### src/rtl/ex_pkg.sv
// Shared types for the burst transmitter: element and sum formats plus the TX FSM states.
package ex_pkg;
    typedef logic [15:0] bf16_t;
    typedef logic [31:0] fp32_t;
    typedef enum logic [1:0] {IDLE, SEND, GAP} tx_state_e;
endpackage

### src/rtl/ex_sync_fifo.sv
// Show-ahead synchronous FIFO with synchronous flush; DEPTH must be a power of two >= 2.
module ex_sync_fifo #(
    parameter int WIDTH = 8,
    parameter int DEPTH = 4
) (
    input  logic             clk,
    input  logic             rst,
    input  logic             flush_i,
    input  logic             push_i,
    input  logic             pop_i,
    input  logic [WIDTH-1:0] wdata_i,
    output logic [WIDTH-1:0] rdata_o,
    output logic             full_o,
    output logic             empty_o
);
    localparam int AW = $clog2(DEPTH);
    localparam int PW = AW + 1;

    logic [WIDTH-1:0] mem_q [DEPTH];
    logic [PW-1:0]    wr_ptr_q, rd_ptr_q, wr_ptr_d, rd_ptr_d;
    logic             do_push, do_pop;

    // Extra pointer bit distinguishes full from empty when the indices match.
    assign empty_o = (wr_ptr_q == rd_ptr_q);
    assign full_o  = (wr_ptr_q[AW] != rd_ptr_q[AW]) && (wr_ptr_q[AW-1:0] == rd_ptr_q[AW-1:0]);
    assign do_push = push_i && !full_o;
    assign do_pop  = pop_i && !empty_o;
    assign rdata_o = mem_q[rd_ptr_q[AW-1:0]];

    always_comb begin
        wr_ptr_d = wr_ptr_q;
        rd_ptr_d = rd_ptr_q;
        if (do_push) wr_ptr_d = wr_ptr_q + PW'(1);
        if (do_pop)  rd_ptr_d = rd_ptr_q + PW'(1);
    end

    always_ff @(posedge clk) begin
        if (do_push) mem_q[wr_ptr_q[AW-1:0]] <= wdata_i;
    end

    always_ff @(posedge clk) begin
        if (rst || flush_i) begin
            wr_ptr_q <= '0;
            rd_ptr_q <= '0;
        end else begin
            wr_ptr_q <= wr_ptr_d;
            rd_ptr_q <= rd_ptr_d;
        end
    end
endmodule

### src/rtl/ex_burst_tx.sv
// Buffers bf16 vectors and emits each as one contiguous data_en burst; tags returned fp32 sums
// with their burst length. Define EX_BURST_TX_STATS_EN to add burst/element statistic counters.
module ex_burst_tx
    import ex_pkg::*;
#(
    parameter int DEPTH   = 16,
    parameter int MAX_OUT = 4,
    parameter int LEN_W   = $clog2(DEPTH) + 1
) (
    input  logic             clk,
    input  logic             rst,
    input  logic             enable,
    input  logic             in_valid,
    output logic             in_ready,
    input  bf16_t            in_data,
    input  logic             in_last,
    output logic             data_en_o,
    output bf16_t            data_o,
    input  logic             sum_en_i,
    input  fp32_t            sum_i,
    output logic             res_valid,
    output fp32_t            res_data,
    output logic [LEN_W-1:0] res_len,
    output logic             busy,
    output logic             err_o
`ifdef EX_BURST_TX_STATS_EN
    ,
    output logic [31:0]      stat_bursts,
    output logic [31:0]      stat_elems
`endif
);
    localparam int VEC_W = $clog2(DEPTH) + 1;
    localparam int CNT_W = $clog2(MAX_OUT) + 1;

    tx_state_e        state_q, state_d;
    logic [VEC_W-1:0] vec_cnt_q, vec_cnt_d;
    logic [CNT_W-1:0] out_cnt_q, out_cnt_d;
    logic [LEN_W-1:0] len_q, cur_len, lq_head, res_len_q, res_len_d;
    logic             data_en_q, res_valid_q, err_q;
    bf16_t            data_q, head_data;
    fp32_t            res_data_q;
    logic [16:0]      buf_rdata;
    logic             head_last, buf_full, buf_empty, lq_full, lq_empty;
    logic             push, pop, last_pop, overflow, start_ok, start, start_go;
    logic             ret, sum_err, lq_push, lq_pop;

    assign head_data = buf_rdata[16:1];
    assign head_last = buf_rdata[0];
    assign in_ready  = !buf_full;
    assign push      = enable && in_valid && !buf_full;
    assign pop       = enable && (state_q == SEND);
    assign last_pop  = pop && head_last;
    // A full buffer without a complete vector can never drain: drop it.
    assign overflow  = enable && buf_full && (vec_cnt_q == '0);
    assign start_ok  = (vec_cnt_q != '0) && (out_cnt_q < CNT_W'(MAX_OUT));
    assign start_go  = enable && start;
    assign ret       = enable && sum_en_i && (out_cnt_q != '0);
    assign sum_err   = enable && sum_en_i && (out_cnt_q == '0);
    assign cur_len   = len_q + LEN_W'(1);
    // A sum landing on the same edge the length is queued bypasses the length queue.
    assign lq_push   = last_pop && !lq_full && !(ret && lq_empty);
    assign lq_pop    = ret && !lq_empty;
    assign res_len_d = lq_empty ? cur_len : lq_head;

    ex_sync_fifo #(.WIDTH(17), .DEPTH(DEPTH)) u_buf (
        .clk(clk), .rst(rst), .flush_i(overflow), .push_i(push), .pop_i(pop),
        .wdata_i({in_data, in_last}), .rdata_o(buf_rdata), .full_o(buf_full), .empty_o(buf_empty)
    );

    ex_sync_fifo #(.WIDTH(LEN_W), .DEPTH(MAX_OUT)) u_lenq (
        .clk(clk), .rst(rst), .flush_i(1'b0), .push_i(lq_push), .pop_i(lq_pop),
        .wdata_i(cur_len), .rdata_o(lq_head), .full_o(lq_full), .empty_o(lq_empty)
    );

    always_comb begin
        state_d = state_q;
        start   = 1'b0;
        case (state_q)
            IDLE: if (start_ok) begin
                state_d = SEND;
                start   = 1'b1;
            end
            SEND: if (head_last) state_d = GAP;
            GAP: begin
                state_d = start_ok ? SEND : IDLE;
                start   = start_ok;
            end
            default: state_d = IDLE;
        endcase
    end

    always_ff @(posedge clk) begin
        if (rst)         state_q <= IDLE;
        else if (enable) state_q <= state_d;
    end

    always_comb begin
        vec_cnt_d = vec_cnt_q;
        out_cnt_d = out_cnt_q;
        if ((push && in_last) && !last_pop)      vec_cnt_d = vec_cnt_q + VEC_W'(1);
        else if (!(push && in_last) && last_pop) vec_cnt_d = vec_cnt_q - VEC_W'(1);
        if (start_go && !ret)      out_cnt_d = out_cnt_q + CNT_W'(1);
        else if (!start_go && ret) out_cnt_d = out_cnt_q - CNT_W'(1);
    end

    always_ff @(posedge clk) begin
        if (rst) begin
            vec_cnt_q   <= '0;
            out_cnt_q   <= '0;
            len_q       <= '0;
            data_en_q   <= 1'b0;
            data_q      <= '0;
            res_valid_q <= 1'b0;
            res_data_q  <= '0;
            res_len_q   <= '0;
            err_q       <= 1'b0;
        end else if (enable) begin
            vec_cnt_q   <= vec_cnt_d;
            out_cnt_q   <= out_cnt_d;
            len_q       <= last_pop ? '0 : (pop ? cur_len : len_q);
            data_en_q   <= pop;
            if (pop) data_q <= head_data;
            res_valid_q <= ret;
            if (ret) begin
                res_data_q <= sum_i;
                res_len_q  <= res_len_d;
            end
            err_q       <= err_q | sum_err | overflow;
        end
    end

    assign data_en_o = data_en_q;
    assign data_o    = data_q;
    assign res_valid = res_valid_q;
    assign res_data  = res_data_q;
    assign res_len   = res_len_q;
    assign err_o     = err_q;
    assign busy      = !buf_empty || (state_q != IDLE) || (out_cnt_q != '0);

`ifdef EX_BURST_TX_STATS_EN
    logic [31:0] stat_bursts_q, stat_elems_q;

    always_ff @(posedge clk) begin
        if (rst) begin
            stat_bursts_q <= '0;
            stat_elems_q  <= '0;
        end else if (enable) begin
            if (start_go) stat_bursts_q <= stat_bursts_q + 32'd1;
            if (pop)      stat_elems_q  <= stat_elems_q + 32'd1;
        end
    end

    assign stat_bursts = stat_bursts_q;
    assign stat_elems  = stat_elems_q;
`endif
endmodule

### config.mk
export PLATFORM = ihp-sg13g2
export DESIGN_NAME = ex_burst_tx
export DESIGN_NICKNAME = d
export VERILOG_FILES = /design/src/rtl/ex_pkg.sv /design/src/rtl/ex_sync_fifo.sv /design/src/rtl/ex_burst_tx.sv
export SDC_FILE = /design/constraint.sdc
export NUM_CORES = 1
export LEC_CHECK = 0
export BUFFER_PORTS_ARGS = -buffer_cell sg13g2_buf_2
export CORE_MARGIN = 17
export CORE_UTILIZATION = 44
export CTS_CLUSTER_DIAMETER = 200
export DETAILED_ROUTE_END_ITERATION = 6
export GPL_TIMING_DRIVEN = 0
export PLACE_DENSITY = 0.66
export SKIP_LAST_GASP = 1
export SYNTH_ARGS = -nofsm -noshare
export SYNTH_HDL_FRONTEND = slang
export SYNTH_SLANG_ARGS = --single-unit
### constraint.sdc
create_clock -name clk -period 2.8 [get_ports clk]
set_input_delay 0.7 -clock clk [delete_from_list [all_inputs] [get_ports clk]]
set_output_delay 0.7 -clock clk [all_outputs]
set_load 0.1 [all_outputs]
==> results.md, run 1 <==
* Outcome: completed
* Fill cell total of the finished layout at 3723
* Drt pass-1 iters at 4
* # H-tree levels at 3
* Mapped Avg Cell Area at 25.6 µm²
* Post-route ant nets at 0
* Initial drt markers at 420
* PnR worst setup slack at 0.269 ns
* Global-route wire length before repair at 95900 µm
* TritonCTS clock tree: built
* Synth Instances at 1269
* Leakage at 2.34 µW
* Critical Path Start Type: register
* Yosys reg bits at 385
* Worst VDD drop at 5.59 mV
* Largest net degree at the start of global routing at 9
* Post-CTS Setup Bufs at 0
* Clock transition at path regs at 0.03 ns
* Hold WC Path Type: reg -> reg
* Resized cells post-CTS at 0
* Slew HR at 78.0%
* Layout area overhead at 21.5%
* Tapcell count at 0
* Power Density at 344 nW/µm²
* Post-route cell area at 39500 µm²
* RSZ-0062 raised after global routing: false
* Slowest cell delay on critical path at 0.34 ns
* Simple-gate share of the synthesized area at 6.14%
* Critical path, cell by cell: buf_8, buf_1, xor2_1, nor4_2, buf_1, a21o_2, buf_8, nor3_1, buf_4, buf_1, buf_4, buf_1, mux2_1
* Dpl ws at 0.0768 ns
* Final #Nets at 1938
* Routed Wire Length at 65600 µm
* Hold Path End: u_lenq.mem_q[3][0]
* Via/cell ratio at 5.81
* R2r worst-path depth at 13
* Die area at 93600 µm²
* CP max FO at 8
* RR Endpoint: u_buf.mem_q[15][12]
* Yosys cell types at 38
* Core Rows at 71
* Reg2reg start: u_buf.wr_ptr_q[0]
* Sequential fraction of the synthesis area at 58.0%
* Max Root-Sink Buffers at 3
* GRT Total Usage at 9.10%
* Sum Neg Setup Slack at 0 ns
* Fmax at 0.395 GHz
* Hold path depth at 2
* Buffers on Ports at 92
* Slew Limit Fails at 0
* Final total power at 13600 µW
* CP arrival at 2.75 ns
* Die Width at 306 µm
* Per-cell routed wire length at 34.7 µm
* XOR/XNOR share of the synthesized area at 1.47%
* Ports at 112
* Final RePlAce weighted congestion at 0.459
* Compound-gate portion of the synthesized area at 2.10%
* Clock sink count at 385
* Placeable Area at 72800 µm²
* Synth Cell Area at 32500 µm²
* Total grt overflow at 0
* Post-detail-place hpwl at 50100 µm
* Num CTS Buffers at 58
* CP max stage cell: buf_1
* Fin util at 54.3%
* Most frequent CP cell: buf_1
* Layout cell share with drive strength beyond 1 at 11.8%
* Flop-to-flop setup slack at 0.27 ns
* Top delay family on crit path: buffers and inverters
* Total number of vias at 11000
* Cts hold-fix bufs at 0
* Setup violations, final at 0
* Final worst-path cycle share at 90.4%
* Die Ht at 306 µm
* Root Driver: buf_8
* Diodes inserted at 0
* WS Path Type: reg -> reg
* DRC viols at 0
* Crit. End Element: register
* Worst hold path startpoint: u_lenq.mem_q[3][0]
* Endpoints failing hold at 0
* Mux contribution to synthesized area at 27.4%
* Max Cap Violations at 0
* Initial Util at 44.7%
* Min cycle time layout at 2.53 ns
* Buffer and inverter count on the worst path at 8
* Max-fanout violation count at 0
* Placed cell area at 36700 µm²
* Synth warnings at 1
* Clock Latency Late Sink at 0.35 ns
* Worst Max-Slew Pin Slew at 0.551 ns
* Required time worst endpoint at 3.02 ns
* Initial antenna violation count at 0
* Number of global-route vias before repair at 12000
* Clock Skew at 0.0124 ns
* Combinational family with the most area after synthesis: multiplexers
-- kinds of logic (layout without fill, tap and decap cells) --
logic type             after synthesis  count (layout)
multiplexers                       396             396
flip-flops                         385             385
AND/OR/NAND/NOR                    240             240
buffers and inverters              141             379
AO/OA/AOI/OAI                       73              73
XOR/XNOR                            33              33
other                                1             385
-- per-stage QoR --
| step | std cells | hold WS [ns] |
|---|---|---|
| 5_1_grt | 1891 | 0.307 |
| 4_1_cts | 1889 | 0.286 |
| 2_1_floorplan | 1653 | 0.262 |
| 3_3_place_gp | 1745 | 0.274 |
| 6_report | 1891 | 0.286 |
| 3_5_place_dp | 1822 | 0.279 |
-- layout make-up --
| class | count | area, µm² | area share [%] |
|---|---|---|---|
| Clock buffer | 66 | 2800 | 7.08 |
| Clock inverter | 1 | 5.44 | 0.0138 |
| Multi-Input combinational cell | 742 | 12100 | 30.6 |
| Tie cell | 385 | 2790 | 7.07 |
| Buffer | 127 | 1500 | 3.81 |
| Sequential cell | 385 | 18900 | 47.7 |
| Timing Repair Buffer | 171 | 1410 | 3.56 |
| Inverter | 14 | 76.2 | 0.193 |
-- Yosys cell counts (all sizes together) --
cell type,n,share of area [%]
nand2b,8,0.22
a22oi,1,0.033
nor2,53,1.2
dfrbpq,385,58
or4,1,0.045
buf,127,4.6
and3,3,0.12
or2,3,0.089
nor3,16,0.54
nand3b,3,0.12
o21ai,8,0.22
nand2,120,2.7
tiehi,1,0.022
nand4,5,0.17
xnor2,17,0.76
nand3,8,0.22
and4,2,0.089
a21oi,62,1.8
mux4,87,10
and2,3,0.084
or3,3,0.12
mux2,309,17
a21o,2,0.084
inv,14,0.23
nor4,5,0.23
xor2,16,0.71
nor2b,7,0.22
-- worst reg2reg max path, stage delays in order, from the launching register on --
cell and delay, ns:
dfrbpq_1 0.19, buf_8 0.08, buf_1 0.17, xor2_1 0.18, nor4_2 0.07, buf_1 0.10
a21o_2 0.16, buf_8 0.09, nor3_1 0.12, buf_4 0.13, buf_1 0.31, buf_4 0.22
buf_1 0.34, mux2_1 0.25
-- sequential cells by signal (all words and copies together) (netlist names), 5 cells and up, named ones only --
| name | count |
|---|---|
| res_data | 32 |
| len_q | 5 |
| data_o | 16 |
| u_lenq.mem_q | 20 |
| u_buf.wr_ptr_q | 5 |
| u_buf.mem_q | 272 |
| res_len | 5 |
| u_buf.rd_ptr_q | 5 |
| vec_cnt_q | 5 |
-- metal layers --
layer   up-vias  GRT usage [%]  share of wire, %  wire length (µm)
Metal4        2              0               1.3               883
Metal1     5760              -                 -                 -
Metal5        -              0            0.0076                 5
Metal3      102           14.3                43             28100
Metal2     5121           22.9                56             36600
-- cells in the final DEF, fill, tap and decap left out, types with 2 or more instances in the layout --
cell type / instances
dfrbpq_1: 385
tiehi: 385
mux2_1: 309
buf_1: 155
nand2_1: 120
buf_2: 106
mux4_1: 87
a21oi_1: 60
buf_16: 59
nor2_1: 51
buf_8: 34
xnor2_1: 17
xor2_1: 16
inv_1: 15
nor3_1: 12
buf_4: 10
nand2b_1: 8
nand3_1: 8
o21ai_1: 8
nand4_1: 5
nor2b_1: 5
nor3_2: 4
or3_1: 3
nor4_1: 3
nand3b_1: 3
and3_1: 3
and2_1: 3
nor4_2: 2
nor2_2: 2
a21oi_2: 2
nor2b_2: 2
and4_1: 2
or2_1: 2
-- worst max path at each step --
stage,startpoint,to,slack [ns],depth (start not counted)
2_1_floorplan,u_buf.wr_ptr_q[0],busy,0.85,5
3_3_place_gp,enable,u_lenq.mem_q[2][3],0.65,8
3_5_place_dp,enable,u_buf.mem_q[15][15],0.08,10
4_1_cts,u_buf.wr_ptr_q[0],busy,0.06,7
5_1_grt,u_buf.wr_ptr_q[0],u_buf.mem_q[15][15],0.07,13
6_report,u_buf.wr_ptr_q[0],u_buf.mem_q[15][12],0.27,13
-- power breakdown --
| group | internal [µW] | switching, µW |
|---|---|---|
| sequential | 7850 | 106 |
| clock | 3170 | 1640 |
| combinational | 373 | 440 |
No activity file was read; power rests on OpenSTA's default activity.
==> inputs of run 2 (changes only) <==
Clock period 2.8 ns to 3.15 ns, I/O delays scaled along.
==> results.md, run 2 (synthesis gave the netlist of run 1 again) <==
* Critical path, cell by cell: buf_8, buf_1, xor2_1, nor4_2, nand2b_1, or4_1, buf_2
* Die Ht at 306 µm
* Cts hold-fix bufs at 0
* Largest net degree at the start of global routing at 9
* GRT Total Usage at 9.10%
* Leakage at 2.34 µW
* Num CTS Buffers at 58
* R2r worst-path depth at 10
* Global-route wire length before repair at 95900 µm
* Critical Path Start Type: register
* Power Density at 306 nW/µm²
* Setup violations, final at 0
* Total grt overflow at 0
* Die Width at 306 µm
* Placeable Area at 72800 µm²
* Tapcell count at 0
* Max-fanout violation count at 0
* Most frequent cells in the layout: dfrbpq_1 (385), tiehi (385), mux2_1 (309), buf_1 (153), nand2_1 (120)
* TritonCTS clock tree: built
* Max reg flops at 272
* CP max stage cell: nor4_2
* WS Path Type: reg -> out
* Initial antenna violation count at 0
* Post-detail-place hpwl at 50100 µm
* Final worst-path cycle share at 87.7%
* Per-cell routed wire length at 34.7 µm
* Post-CTS Setup Bufs at 0
* Root Driver: buf_8
* Drt pass-1 iters at 5
* Clock Skew at 0.0106 ns
* Max Root-Sink Buffers at 3
* Required time worst endpoint at 2.36 ns
* DRC viols at 0
* Ports at 112
* Clock sink count at 385
* Non-Filler Instances at 1889
* Fill cell total of the finished layout at 3724
* Worst hold slack at 0.286 ns
* Post-route ant nets at 0
* Number of global-route vias before repair at 12000
* Diodes inserted at 0
* CP arrival at 1.97 ns
* Worst VDD drop at 4.96 mV
* Crit. End Element: output port
* Via/cell ratio at 5.81
* Initial drt markers at 437
* CP max FO at 8
* Final #Nets at 1936
* Worst Max-Slew Pin Slew at 0.554 ns
* Fmax at 0.362 GHz
* Die area at 93600 µm²
* Layout area overhead at 21.5%
* Slew Limit Fails at 0
* Hold WC Path Type: reg -> reg
* Flop-to-flop setup slack at 0.64 ns
* DP Cell Count at 1822
* Layout cell share with drive strength beyond 1 at 11.8%
* Resized cells post-CTS at 0
* Endpoints failing hold at 0
* # H-tree levels at 3
* Min cycle time layout at 2.76 ns
* Final RePlAce weighted congestion at 0.459
* Clock Latency Late Sink at 0.35 ns
* Outcome: completed
* Buffers on Ports at 92
* Max Cap Violations at 0
* Clock transition at path regs at 0.03 ns
* Slew HR at 77.9%
* Initial Util at 44.7%
* Hold path depth at 2
* Core Rows at 71
* RSZ-0062 raised after global routing: false
* Routed Wire Length at 65500 µm
* Slowest cell delay on critical path at 0.36 ns
* Total number of vias at 11000
* Sum Neg Setup Slack at 0 ns
[run 2: path summary, 6_finish.rpt]
| kind | from | end |
|---|---|---|
| setup / recovery | u_buf.wr_ptr_q[0] | busy |
| hold / removal | u_lenq.mem_q[3][0] | u_lenq.mem_q[3][0] |
| setup reg to reg | register | data_o[5] |
| hold reg to reg | u_lenq.mem_q[3][0] | u_lenq.mem_q[3][0] |
[run 2: area by class of cell]
| cell class | instances | area (µm²) | share of cell area, % |
|---|---|---|---|
| buffer | 127 | 1500 | 3.81 |
| clock buffer | 66 | 2800 | 7.08 |
| clock inverter | 1 | 5.44 | 0.0138 |
| inverter | 14 | 76.2 | 0.193 |
| multi-input combinational | 742 | 12100 | 30.6 |
| sequential | 385 | 18900 | 47.7 |
| tie | 385 | 2790 | 7.07 |
| timing repair buffer | 169 | 1390 | 3.53 |
[run 2: routing by layer]
metal / up-vias / routed length [µm] / track usage (%) / share of wire, %
Metal5: - / 0 / 0 / 0
Metal1: 5760 / - / - / -
Metal2: 5106 / 36200 / 22.9 / 55
Metal4: 0 / 1270 / 0 / 1.9
Metal3: 106 / 28100 / 14.3 / 43
[run 2: power by group]
part / internal (µW) / switching, µW
clock: 2820 / 1460
sequential: 6980 / 94.5
combinational: 331 / 391
total: 10100 / 1940
[run 2: per-stage QoR]
step	cell area, µm²	total power, µW	setup WS (ns)	utilization, %
finish	39500	12100	0.388	54.3
global route	39500	12400	0.210	54.3
CTS	39500	12100	0.321	54.3
detailed placement	36700	7850	0.339	50.4
global placement	36200	7800	0.914	49.7
floorplan	35300	7640	1.11	-
[run 2: critical path, delay by kind of cell (launching register included)]
family / cells / cell delay [ns]
and+or+nand+nor: 3 / 0.86
DFF: 1 / 0.19
buffers and inverters: 3 / 0.46
xor gates and xnor gates: 1 / 0.13
==> inputs of run 3 (changes only) <==
Settings changed: REMOVE_ABC_BUFFERS set to 1.
==> results.md, run 3 (synthesis gave the netlist of run 1 again) <==
* Buffer and inverter count on the worst path at 4
* Required time worst endpoint at 3.37 ns
* Initial drt markers at 451
* Critical path, cell by cell: buf_2, buf_1, nand2_1, a21o_2, nor4_1, buf_1, buf_1, mux2_1
* Ports at 112
* Crit. End Element: register
* Sum Neg Setup Slack at 0 ns
* Slew HR at 69.7%
* GRT Total Usage at 8.60%
* GR Layer Usage Metal3 at 14.7%
* PnR worst setup slack at 0.256 ns
* Placeable Area at 72800 µm²
* Worst Max-Slew Pin Slew at 0.759 ns
* Grt Metal2 use at 20.2%
* Global-route wire length before repair at 91500 µm
* Layout area overhead at 18.7%
* Diodes inserted at 0
* Cts hold-fix bufs at 0
* Sw Pwr at 1930 µW
* Max Root-Sink Buffers at 3
* Resized cells post-CTS at 0
* Max Cap Violations at 0
* Clock share of power at 35.6%
* Root Driver: buf_8
* Post-route cell area at 38600 µm²
* Final #Nets at 1886
* CP arrival at 3.11 ns
* Clock transition at path regs at 0.03 ns
* Post-detail-place hpwl at 44700 µm
* Per-cell routed wire length at 33.7 µm
* Most frequent CP cell: buf_1
* Sequential power share at 58.7%
* # H-tree levels at 3
* TritonCTS clock tree: built
* DRC viols at 0
* Buffers on Ports at 111
* Clock Skew at 0.0146 ns
* Max reg flops at 272
* Clock sink count at 385
* CP max stage cell: nor4_1
* Slowest cell delay on critical path at 0.63 ns
* Dpl ws at -0.110 ns
* Slew Limit Fails at 0
* Min cycle time layout at 2.89 ns
* Worst hold slack at 0.289 ns
* RSZ-0062 raised after global routing: false
* Power Density at 312 nW/µm²
* Max-fanout violation count at 0
* Clock Latency Late Sink at 0.35 ns
* Post-CTS Setup Bufs at 0
* Int Power at 10100 µW
* Die area at 93600 µm²
* Top delay family on crit path: buffers and inverters
* Layout cell share with drive strength beyond 1 at 10.4%
* Endpoints failing hold at 0
* Initial antenna violation count at 0
* Fmax at 0.346 GHz
* GRT Metal4 Usage at 0.0272%
* Drt pass-1 iters at 4
* Setup violations, final at 0
* WS Path Type: in -> reg
* Placed cell area at 35800 µm²
* Num CTS Buffers at 58
* Fin util at 53.0%
* Leakage at 2.38 µW
* Hold WC Path Type: reg -> reg
* Die Ht at 306 µm
* Final worst-path cycle share at 91.9%
* Routed Wire Length at 62000 µm
* Core Rows at 71
* Total grt overflow at 0
* Switching Share at 16.0%
* Layer with the highest usage: Metal2
* Initial Util at 44.7%
* Outcome: completed
* Via/cell ratio at 5.84
* Critical Path Start Type: input port
* Gate power share at 5.7%
* Die Width at 306 µm
* Number of global-route vias before repair at 11600
* Worst VDD drop at 4.68 mV
* Total number of vias at 10700
* Tapcell count at 0
* CP max FO at 8
* Final RePlAce weighted congestion at 0.459
* Post-route ant nets at 0
* Largest net degree at the start of global routing at 9
* Most frequent cells in the layout: dfrbpq_1 (385), tiehi (385), mux2_1 (309), buf_1 (135), nand2_1 (120)
run 3: cell types whose count changed in the layout (fill, tap and decap cells not counted):
cell,previous run,this run
buf_1,153,135
buf_16,59,57
buf_8,34,9
buf_4,10,0
buf_2,106,111
run 3: final cells by class:
class	instances	area (µm²)
fillers	3770	34200
clock buffers	66	2800
clock inverters	1	5.44
multi-input cells	742	12100
inverters	14	76.2
flip-flops and latches	385	18900
tie cells	385	2790
repair buffers	246	1990
run 3: through the flow:
stage               std cells  total power (µW)
finish                   1839             12100
global route             1839             12300
CTS                      1839             12100
detailed placement       1772              7800
global placement         1637              7760
floorplan                1526              7600
run 3: worst min-delay path, cell delays in order, from the launching register on:
cell and delay, ns:
dfrbpq_1 0.17, nand2_1 0.04, o21ai_1 0.04
run 3: per-layer routing:
| layer | up-vias | part of all wire (%) | routed length [µm] |
|---|---|---|---|
| Metal5 | - | 0.024 | 15 |
| Metal4 | 4 | 0.91 | 563 |
| Metal3 | 120 | 47 | 29300 |
| Metal2 | 4968 | 52 | 32200 |
| Metal1 | 5641 | - | - |
run 3: power groups by stage:
stage                     Clock [µW]  Combinational (µW)  Sequential, µW
after floorplan                    0                 411            7180
after global placement             0                 640            7120
after detailed placement           0                 678            7130
after CTS                       4320                 683            7070
after global routing            4500                 749            7090
final                           4290                 686            7070
run 3: worst paths after layout:
check	slack [ns]	depth (start not counted)	end	startpoint
setup reg to reg	0.43	7	u_buf.mem_q[14][12]	u_buf.wr_ptr_q[3]
hold reg to reg	0.29	2	u_lenq.mem_q[3][4]	u_lenq.mem_q[3][4]
hold / removal	0.29	2	u_lenq.mem_q[3][4]	u_lenq.mem_q[3][4]
setup / recovery	0.26	8	u_buf.mem_q[14][12]	enable
